<file path="config.mk">
export PLATFORM = ihp-sg13g2
export DESIGN_NAME = crc_stream_engine_flat
export DESIGN_NICKNAME = d
export VERILOG_FILES = /design/src/rtl/crc_stream_if.sv /design/src/rtl/crc_stream_engine.sv /design/src/flat_wrapper.sv
export SDC_FILE = /design/constraint.sdc
export NUM_CORES = 1
export LEC_CHECK = 0
export ABC_AREA = 1
export BUFFER_PORTS_ARGS = -buffer_cell sg13g2_buf_2
export CAP_MARGIN = 20
export CORE_MARGIN = 20
export CORE_UTILIZATION = 55
export DETAILED_ROUTE_END_ITERATION = 10
export MAX_ROUTING_LAYER = Metal4
export PLACE_DENSITY = 0.76
export SLEW_MARGIN = 0
export SYNTH_ARGS = -nofsm -noshare
export SYNTH_HDL_FRONTEND = slang
export SYNTH_SLANG_ARGS = --single-unit
</file>
<file path="constraint.sdc">
create_clock -name clk -period 1.45 [get_ports clk]
set_input_delay 0.3625 -clock clk [delete_from_list [all_inputs] [get_ports clk]]
set_output_delay 0.3625 -clock clk [all_outputs]
set_load 0.02 [all_outputs]
</file>
<file path="src/rtl/crc_stream_if.sv">
// Serial bit-stream bundle between the packet layer, the CRC engine and the
// bit-stuffing/NRZI stages: per-packet controls, data bit, stalls and check result.
interface crc_stream_if;
  logic mode;
  logic start;
  logic pkttype;
  logic inb;
  logic recving;
  logic pause_out;
  logic outb;
  logic sending;
  logic pause_in;
  logic crc_valid;
  logic crc_ok;

  modport master (
    output mode, start, pkttype, inb, recving, pause_out,
    input  outb, sending, pause_in, crc_valid, crc_ok
  );

  modport slave (
    input  mode, start, pkttype, inb, recving, pause_out,
    output outb, sending, pause_in, crc_valid, crc_ok
  );
endinterface

</file>
<file path="src/rtl/crc_stream_engine.sv">
// Serial CRC engine with two selectable profiles: passes the packet through and
// either appends the inverted CRC (generate) or compares against the residual (check).
module crc_stream_engine #(
  parameter int              W_S     = 5,
  parameter logic [W_S-1:0]  POLY_S  = 5'h05,
  parameter logic [W_S-1:0]  RESID_S = 5'h0C,
  parameter int              W_L     = 16,
  parameter logic [W_L-1:0]  POLY_L  = 16'h8005,
  parameter logic [W_L-1:0]  RESID_L = 16'h800D
) (
  input  logic clk,
  input  logic rst_L,
  crc_stream_if.slave bus
);

  localparam int CNT_W = (W_L > 1) ? $clog2(W_L) : 1;
  localparam logic [W_L-1:0]   MASK_L   = '1;
  localparam logic [W_L-1:0]   MASK_S   = MASK_L >> (W_L - W_S);
  localparam logic [W_L-1:0]   POLY_SX  = W_L'(POLY_S);
  localparam logic [W_L-1:0]   RESID_SX = W_L'(RESID_S);
  localparam logic [CNT_W-1:0] LAST_S   = CNT_W'(W_S - 1);
  localparam logic [CNT_W-1:0] LAST_L   = CNT_W'(W_L - 1);

  typedef enum logic [1:0] {IDLE, CALC, APPEND} state_t;

  state_t           state_q, state_d;
  logic [W_L-1:0]   crc_q, crc_d;
  logic [CNT_W-1:0] cnt_q, cnt_d;
  logic             mode_q, mode_d;
  logic             type_q, type_d;
  logic             ok_q, ok_d;
  logic [CNT_W-1:0] last_idx;
  logic [CNT_W-1:0] bit_idx;
  logic             app_bit;

  function automatic logic [W_L-1:0] prof_mask(input logic t);
    return t ? MASK_L : MASK_S;
  endfunction

  // One serial CRC step; bits above the active profile width stay zero.
  function automatic logic [W_L-1:0] crc_shift(input logic [W_L-1:0] r,
                                               input logic b, input logic t);
    logic fb;
    fb = b ^ (t ? r[W_L-1] : r[W_S-1]);
    return ((r << 1) & prof_mask(t)) ^ (fb ? (t ? POLY_L : POLY_SX) : '0);
  endfunction

  // CRC is emitted MSB first, inverted.
  assign last_idx = type_q ? LAST_L : LAST_S;
  assign bit_idx  = last_idx - cnt_q;
  assign app_bit  = ~crc_q[bit_idx];

  always_ff @(posedge clk or negedge rst_L) begin
    if (!rst_L) begin
      state_q <= IDLE;
      crc_q   <= '1;
      cnt_q   <= '0;
      mode_q  <= 1'b0;
      type_q  <= 1'b0;
      ok_q    <= 1'b0;
    end else begin
      state_q <= state_d;
      crc_q   <= crc_d;
      cnt_q   <= cnt_d;
      mode_q  <= mode_d;
      type_q  <= type_d;
      ok_q    <= ok_d;
    end
  end

  always_comb begin
    state_d       = state_q;
    crc_d         = crc_q;
    cnt_d         = cnt_q;
    mode_d        = mode_q;
    type_d        = type_q;
    ok_d          = ok_q;
    bus.outb      = bus.inb;
    bus.sending   = 1'b0;
    bus.pause_in  = 1'b0;
    bus.crc_valid = 1'b0;
    bus.crc_ok    = ok_q;

    unique case (state_q)
      IDLE: begin
        // The marker bit passes through but is not part of the CRC.
        if (bus.start && bus.recving) begin
          state_d     = CALC;
          crc_d       = prof_mask(bus.pkttype);
          mode_d      = bus.mode;
          type_d      = bus.pkttype;
          ok_d        = 1'b0;
          bus.sending = 1'b1;
        end
      end

      CALC: begin
        if (bus.recving) begin
          bus.sending  = 1'b1;
          bus.pause_in = bus.pause_out;
          if (!bus.pause_out) crc_d = crc_shift(crc_q, bus.inb, type_q);
        end else if (!mode_q) begin
          // First CRC bit goes out in the same cycle the payload ends.
          bus.sending  = 1'b1;
          bus.pause_in = 1'b1;
          bus.outb     = app_bit;
          if (!bus.pause_out) cnt_d = cnt_q + CNT_W'(1);
          state_d = APPEND;
        end else begin
          bus.crc_valid = 1'b1;
          ok_d          = (crc_q == (type_q ? RESID_L : RESID_SX));
          bus.crc_ok    = ok_d;
          state_d       = IDLE;
        end
      end

      APPEND: begin
        bus.sending  = 1'b1;
        bus.pause_in = 1'b1;
        bus.outb     = app_bit;
        if (!bus.pause_out) begin
          if (cnt_q == last_idx) begin
            cnt_d   = '0;
            state_d = IDLE;
          end else begin
            cnt_d = cnt_q + CNT_W'(1);
          end
        end
      end

      default: state_d = IDLE;
    endcase
  end

endmodule

</file>
<file path="src/flat_wrapper.sv">
// flat-port wrapper written by rule: the top's interface ports become plain ports
module crc_stream_engine_flat 
#(
  parameter int              W_S     = 5,
  parameter logic [W_S-1:0]  POLY_S  = 5'h05,
  parameter logic [W_S-1:0]  RESID_S = 5'h0C,
  parameter int              W_L     = 16,
  parameter logic [W_L-1:0]  POLY_L  = 16'h8005,
  parameter logic [W_L-1:0]  RESID_L = 16'h800D
)
  (clk, rst_L, bus_mode, bus_start, bus_pkttype, bus_inb, bus_recving, bus_pause_out, bus_outb, bus_sending, bus_pause_in, bus_crc_valid, bus_crc_ok);
  crc_stream_if bus_i ();
  input  logic clk;
  input  logic rst_L;
  input wire logic [$bits(bus_i.mode)-1:0] bus_mode;
  input wire logic [$bits(bus_i.start)-1:0] bus_start;
  input wire logic [$bits(bus_i.pkttype)-1:0] bus_pkttype;
  input wire logic [$bits(bus_i.inb)-1:0] bus_inb;
  input wire logic [$bits(bus_i.recving)-1:0] bus_recving;
  input wire logic [$bits(bus_i.pause_out)-1:0] bus_pause_out;
  output wire logic [$bits(bus_i.outb)-1:0] bus_outb;
  output wire logic [$bits(bus_i.sending)-1:0] bus_sending;
  output wire logic [$bits(bus_i.pause_in)-1:0] bus_pause_in;
  output wire logic [$bits(bus_i.crc_valid)-1:0] bus_crc_valid;
  output wire logic [$bits(bus_i.crc_ok)-1:0] bus_crc_ok;
  assign bus_i.mode = bus_mode;
  assign bus_i.start = bus_start;
  assign bus_i.pkttype = bus_pkttype;
  assign bus_i.inb = bus_inb;
  assign bus_i.recving = bus_recving;
  assign bus_i.pause_out = bus_pause_out;
  assign bus_outb = bus_i.outb;
  assign bus_sending = bus_i.sending;
  assign bus_pause_in = bus_i.pause_in;
  assign bus_crc_valid = bus_i.crc_valid;
  assign bus_crc_ok = bus_i.crc_ok;
  crc_stream_engine #(.W_S(W_S), .POLY_S(POLY_S), .RESID_S(RESID_S), .W_L(W_L), .POLY_L(POLY_L), .RESID_L(RESID_L)) u_core (.clk(clk), .rst_L(rst_L), .bus(bus_i));
endmodule
</file>
==> metrics.yaml, run 1 <==
pwr:
  power.leakage_nw: 91.9
  peakVddDrop_mv: 10.5
  total_power_mw: 3.22
  powerDensity_nw_per_um2: 985
floorplan:
  nWellTaps: 0
  row_count: 17
  die_h_um: 110
  dieArea_um2: 12100
  io_pins: 13
  initial_core_util_pct: 60.6
  core_area_um2: 4470
  die_w_um: 110
synth:
  avgSynthCellArea_um2: 13.1
  syn_inst: 206
  synthTopCellsByArea: "dfrbpq_1, o21ai_1, nand2_1"
  synth_cell_types: 22
  synth_fp_nets: 214
  ys_warn_count: 1
  ys_seq_area_share_pct: 45.2
  ys_seq_elements: 25
  synth_top_area_share_pct: 45.2
  yosys.area.top_type: "dfrbpq_1"
  netlist_area_um2: 2710
setup_path:
  critPathMaxStageDelay_ns: 0.21
  critical_path_class: "register to output port"
  worstPathCellList: "xnor2_1 > buf_8 > buf_1 > o21ai_1 > nand2_1 > a21oi_2 > nor2_2 > nor2b_2 > a21oi_2 > buf_8"
  r2r_start: "u_core.type_q$_DFFE_PN0P_"
  r2r_end: "u_core.ok_q$_DFFE_PN0P_"
  crit_arrival_ns: 1.26
  cp-startpoint: "u_core.type_q$_DFFE_PN0P_"
  reg2reg_setup_slack_ns: 0.01
  cpMaxStageDelayCell: "dfrbpq_2"
  cp-end-kind: "output port"
  endpoint: "bus_outb"
  critPathMaxFanout: 7
  cp-start-kind: "register"
  cp.required_ns: 1.09
  r2r_cells: 14
flow_run:
  maxCapViolCount: 0
placement:
  place.gp.congestion: 0.640
  hpwl_mm: 3.83
  place_inst: 234
  port_buffers: 12
clocking:
  clk_latency_ns: 0.20
  clkSlewWorstSetupHoldPaths_ns: 0.05
  cts.sinks: 25
  root_buffer: "buf_4"
  tritoncts: "built"
  cts_buffers: 5
  h-tree-depth: 2
  clock_path_buffers: 2
worst_hold_path:
  hp-class: "register to register"
  hold_depth: 2
  hold_start: "u_core.crc_q[2]$_DFFE_PN1P_"
routing:
  wl_metal4_um: 283
  metal3_length_mm: 2.25
  wl_mm: 5.23
  routed_via_density: 5.82
  avgRoutedWirePerCell_um: 20.2
  drtIter0Drc: 68
  ant_nets: 0
  drc_errors: 0
  metal2_length_mm: 2.69
  drtPass1Iterations: 4
  vias: 1507
global_route:
  grt_max_degree: 9
  grt.total_usage_pct: 8.43
  grt_pass1_wl_mm: 8.28
  antenna_found_initial: 0
  overflow: 0
  grt_pass1_vias: 1455
timing:
  setup_ws_ns: -0.177
  worst_pin_slew_ns: 0.257
  hold_viol: 0
  drv_fanout: 0
  min_period_ns: 1.63
  setup_viol_count_final: 2
  slew_headroom_pct: 89.8
  fmax_mhz: 615
  skew_ns: 0.00472
  post-route-period-util_pct: 112
  drv_slew: 0
  rsz0062_at_grt: "true"
status:
  outcome: "complete, but fails checks"
  violations: "negative setup slack"
final_layout:
  layout_common_cells: "inv_1, o21ai_1, nand2_1"
  drive_above_1_share_pct: 20.1
  fin_nets: 266
  final_cells: 259
  area_delta_synth_final_pct: 20.9
  final_common_cell: "inv_1"
  n_fill_cell: 216
  utilization_pct: 73.2
  n_antenna_cell: 0
==> how the worst min path moves through the flow <==
stage / to
3_5_place_dp: u_core.crc_q[3]$_DFFE_PN1P_
6_report: u_core.crc_q[3]$_DFFE_PN1P_
2_1_floorplan: u_core.crc_q[3]$_DFFE_PN1P_
3_3_place_gp: u_core.crc_q[3]$_DFFE_PN1P_
4_1_cts: u_core.crc_q[3]$_DFFE_PN1P_
5_1_grt: u_core.crc_q[3]$_DFFE_PN1P_
==> metrics by stage <==
stage          TNS (ns)  area [um2]  setup slack, ns  hold WS, ns
2_1_floorplan         0        2710           0.0683        0.268
3_3_place_gp          0        2960           0.0379        0.282
3_5_place_dp    -0.0135        2960          -0.0135        0.297
4_1_cts          -0.209        3140           -0.158        0.314
5_1_grt          -0.602        3270           -0.277        0.338
6_report         -0.255        3270           -0.177        0.312
==> final cells by class <==
cell class | count | area, um2 | area share [%]
clock buffer | 5 | 72.6 | 2.22
sequential | 25 | 1230 | 37.7
clock inverter | 3 | 16.3 | 0.499
inverter | 40 | 229 | 6.98
timing repair buffer | 48 | 423 | 12.9
multi-input combinational | 138 | 1300 | 39.7
==> synthesized netlist by cell type <==
cell      count
nor3_1        3
inv_1        36
buf_2         1
xnor2_1       6
nand2_2       1
inv_2         4
nand4_1       2
buf_1         2
nand2_1      38
nor2_2        2
nand3_1      11
a22oi_1       1
a21oi_2       2
nor4_1        3
nand2b_1      2
dfrbpq_1     25
nor3_2        2
a21oi_1      11
xor2_1        1
nor2b_1       1
nor2_1       15
o21ai_1      37
==> logic make-up (layout without fill, tap and decap cells) <==
| group | after synthesis | in the layout | synth area share (%) |
|---|---|---|---|
| and+or+nand+nor | 80 | 80 | 24.3 |
| AOI/OAI and AO/OA | 51 | 51 | 17.5 |
| buffers and inverters | 43 | 96 | 9.18 |
| DFF | 25 | 25 | 45.2 |
| xor gates and xnor gates | 7 | 7 | 3.75 |
==> state kept, by name, indices dropped and copies added, names as in the netlist <==
name	count
u_core.crc_q	16
u_core.cnt_q	4
u_core.state_q	2
u_core.mode_q	1
u_core.ok_q	1
u_core.type_q	1
==> layer usage <==
| metal | vias up | share of wire (%) | GRT usage (%) |
|---|---|---|---|
| Metal5 | - | 0 | - |
| Metal1 | 785 | - | - |
| Metal4 | 0 | 5.4 | 0 |
| Metal2 | 663 | 51 | 15.3 |
| Metal3 | 59 | 43 | 9.62 |
==> what timing repair did <==
action	4_1_cts	5_1_grt
resized for setup	11	13
hold buffers	0	0
setup buffers	6	11
pin swaps	8	6
endpoints found under the hold margin	0	0
gates cloned	0	0
setup endpoints to repair	2	4
==> power breakdown <==
part           switching, mW  total [mW]  internal (mW)
sequential             0.159        1.51           1.35
clock                  0.148       0.282          0.134
combinational          0.805        1.44          0.631
total                   1.11        3.22           2.11
==> worst max-delay path, delay by kind of cell, from the launching register on <==
kind / cells / cell delay, ns
xor gates and xnor gates: 1 / 0.13
AOI/OAI and AO/OA: 3 / 0.26
buffers and inverters: 3 / 0.28
DFF: 1 / 0.21
and+or+nand+nor: 3 / 0.19
No activity file was read; power rests on OpenSTA's default activity.
==> run 2, diff against run 1 <==
--- a/config.mk
+++ b/config.mk
@@ -6,13 +6,13 @@
 export NUM_CORES = 1
 export LEC_CHECK = 0
 export ABC_AREA = 1
-export BUFFER_PORTS_ARGS = -buffer_cell sg13g2_buf_2
 export CAP_MARGIN = 20
 export CORE_MARGIN = 20
 export CORE_UTILIZATION = 55
 export DETAILED_ROUTE_END_ITERATION = 10
+export DONT_BUFFER_PORTS = 1
 export MAX_ROUTING_LAYER = Metal4
-export PLACE_DENSITY = 0.76
+export PLACE_DENSITY = 0.73
 export SLEW_MARGIN = 0
 export SYNTH_ARGS = -nofsm -noshare
 export SYNTH_HDL_FRONTEND = slang
==> run 2 against run 1 <==
- the flow still finishes with violations (negative setup slack)
- sequential share of layout area increased by 1.8 points
- sequential power about the same
- clock-buffer cell count unchanged
- clock skew decreased by 0.00071 ns
- flip-flop and latch count unchanged
- critical path type unchanged
==> metrics.yaml, run 2 (same netlist as run 1, synthesis figures left out) <==
final_layout:
  utilization_pct: 69.7  # -3.5 points
  regMostFlops: "u_core.crc_q"
  drive_above_1_share_pct: 17.8  # -2.3 points
  register_area_um2: 1230  # -0.15%
  top_regs: "u_core.crc_q: 16 flops, u_core.cnt_q: 4 flops, u_core.state_q: 2 flops"
  n_fill_cell: 224  # +3.7%
  fin_nets: 249  # -6.4%
  final_common_cell: "o21ai_1"
  n_antenna_cell: 0  # unchanged
  layout_common_cells: "o21ai_1, inv_1, nand2_1"
  area_delta_synth_final_pct: 15.1
  multi_input_area_um2: 1300  # -0.14%
  largest_reg_flops: 16  # unchanged
placement:
  hpwl_mm: 3.41  # -11%
  place.gp.congestion: 0.653  # +2.0%
  port_buffers: 0  # -12
  dp_slack_ns: -0.0332  # -0.0197 ns
pwr:
  powerDensity_nw_per_um2: 1000  # +2.0%
  peakVddDrop_mv: 7.63  # -27%
  power.leakage_nw: 100  # +9.4%
floorplan:
  die_w_um: 110  # unchanged
  die_h_um: 110  # unchanged
  io_pins: 13  # unchanged
  initial_core_util_pct: 60.6  # unchanged
  nWellTaps: 0  # unchanged
  row_count: 17  # unchanged
  dieArea_um2: 12100  # unchanged
  core_area_um2: 4470  # unchanged
clocking:
  tritoncts: "built"
  holdBufCountCts: 0  # unchanged
  cts.sinks: 25  # unchanged
  clock_path_buffers: 2  # unchanged
  cts_buffers: 5  # unchanged
  h-tree-depth: 2  # unchanged
  clkSlewWorstSetupHoldPaths_ns: 0.05  # about the same
  root_buffer: "buf_4"
  clk_latency_ns: 0.19  # about the same
worst_hold_path:
  hp-class: "input pin to async pin"
routing:
  wl_mm: 4.75  # -9.1%
  vias: 1424  # -5.5%
  drc_errors: 0  # unchanged
  wl_metal4_um: 123  # -57%
  drtIter0Drc: 71  # +4.4%
  avgRoutedWirePerCell_um: 19.6  # -2.7%
  metal2_length_mm: 2.54  # -5.5%
  metal3_length_mm: 2.09  # -7.3%
  drtPass1Iterations: 4  # unchanged
  ant_nets: 0  # unchanged
  routed_via_density: 5.88  # +1.1%
status:
  outcome: "complete, but fails checks"
  violations: "negative setup slack"
setup_path:
  worstPathCellList: "xnor2_1 > buf_8 > nand2_2 > o21ai_1 > nand2_2 > nand3_1 > nand2_1 > nor2_1 > nor2b_1 > a21oi_2 > buf_8"
  cp-start-kind: "register"
  crit_arrival_ns: 1.24  # -0.02 ns
  critPathMaxStageDelay_ns: 0.21  # about the same
  cp-end-kind: "output port"
  critPathMaxFanout: 8  # +1
  cp.required_ns: 1.09  # about the same
  cpMaxStageDelayCell: "dfrbpq_2"
  crit_buf_inv: 2  # -1
  critical_path_class: "register to output port"
  critPathTopFamily: "simple AND/OR/NAND/NOR gates"
timing:
  min_period_ns: 1.61  # -0.0208 ns
  drv_slew: 0  # unchanged
  hold_viol: 0  # unchanged
  setup_viol_count_final: 1  # -1
  rsz0062_at_grt: "true"
  whs_ns: 0.256  # -0.0561 ns
  skew_ns: 0.00401  # -0.000711 ns
  post-route-period-util_pct: 111  # -1.4 points
  slew_headroom_pct: 89.5  # -0.27 points
  fmax_mhz: 623  # +1.3%
  worst_pin_slew_ns: 0.263  # +0.00665 ns
  setup_ws_ns: -0.156  # +0.0208 ns
  drv_fanout: 0  # unchanged
global_route:
  grt_pass1_vias: 1450  # -0.34%
  grt_pass1_wl_mm: 8.11  # -2.0%
  grt_max_degree: 26  # +17
  antenna_found_initial: 0  # unchanged
  grt.total_usage_pct: 8.01  # -0.42 points
  overflow: 0  # unchanged
flow_run:
  maxCapViolCount: 0  # unchanged
==> run 2: cell types whose count changed in the layout (fill, tap and decap cells not counted), moves of 3 or more <==
| cell | change |
|---|---|
| buf_2 | -10 |
| buf_1 | -6 |
| nand2_2 | +3 |
| inv_1 | -3 |
| inv_2 | +3 |
| nand2_1 | -3 |
==> run 2: final timing paths <==
check | startpoint | cells past startpoint | to | slack (ns)
worst max-delay path | u_core.cnt_q[0]$_DFFE_PN0P_ | 11 | bus_outb | -0.16
worst min-delay path | rst_L | 0 | u_core.cnt_q[1]$_DFFE_PN0P_ | 0.26
worst max register to register | u_core.type_q$_DFFE_PN0P_ | 14 | u_core.ok_q$_DFFE_PN0P_ | 0.10
worst min register to register | u_core.crc_q[2]$_DFFE_PN1P_ | 2 | u_core.crc_q[3]$_DFFE_PN1P_ | 0.30
max in group asynchronous | rst_L | 0 | u_core.crc_q[5]$_DFFE_PN1P_ | 1.16
min in group clk | bus_recving | 1 | u_core.state_q[1]$_DFFE_PN0P_ | 0.26
==> run 2: timing repair <==
action | 4_1_cts | 5_1_grt
setup endpoints to repair | 3 | 4
pin swaps | 7 | 10
endpoints found under the hold margin | 0 | 0
gates resized for setup | 9 | 17
setup buffers | 13 | 6
==> run 2: cell type report <==
class                   instances  area share [%]
clock buffers                   5            2.33
flip-flops and latches         25            39.5
inverters                      40            7.50
multi-input cells             138            41.7
clock inverters                 3           0.524
repair buffers                 31            8.49
==> run 2: layer usage <==
| metal | part of all wire [%] | track usage [%] | vias to the layer above |
|---|---|---|---|
| Metal5 | 0 | - | - |
| Metal4 | 2.6 | 0 | 0 |
| Metal3 | 44 | 8.83 | 29 |
| Metal2 | 53 | 14.9 | 642 |
| Metal1 | - | - | 753 |
==> run 2: power by group <==
group / internal (mW) / total [mW] / switching [mW]
sequential: 1.35 / 1.50 / 0.151
combinational: 0.594 / 1.35 / 0.760
clock: 0.134 / 0.282 / 0.149
total: 2.07 / 3.13 / 1.06
==> run 2: metrics by stage <==
stage	setup TNS, ns	power (mW)	cells	area, um2
finish	-0.156	3.13	242	3120
global route	-0.466	3.35	242	3120
CTS	-0.198	2.95	236	3000
detailed placement	-0.0332	2.58	215	2790
global placement	0	2.56	215	2790
floorplan	0	2.27	206	2710
==> run 2: worst reg2reg max path, stage delays in order (launching register included) <==
cell	delay, ns
dfrbpq_2	0.21
inv_2	0.05
buf_2	0.11
nor2_2	0.06
inv_1	0.04
o21ai_1	0.08
nand4_1	0.15
buf_1	0.10
buf_1	0.06
buf_1	0.06
buf_1	0.07
buf_1	0.06
buf_1	0.06
buf_1	0.07
o21ai_1	0.04
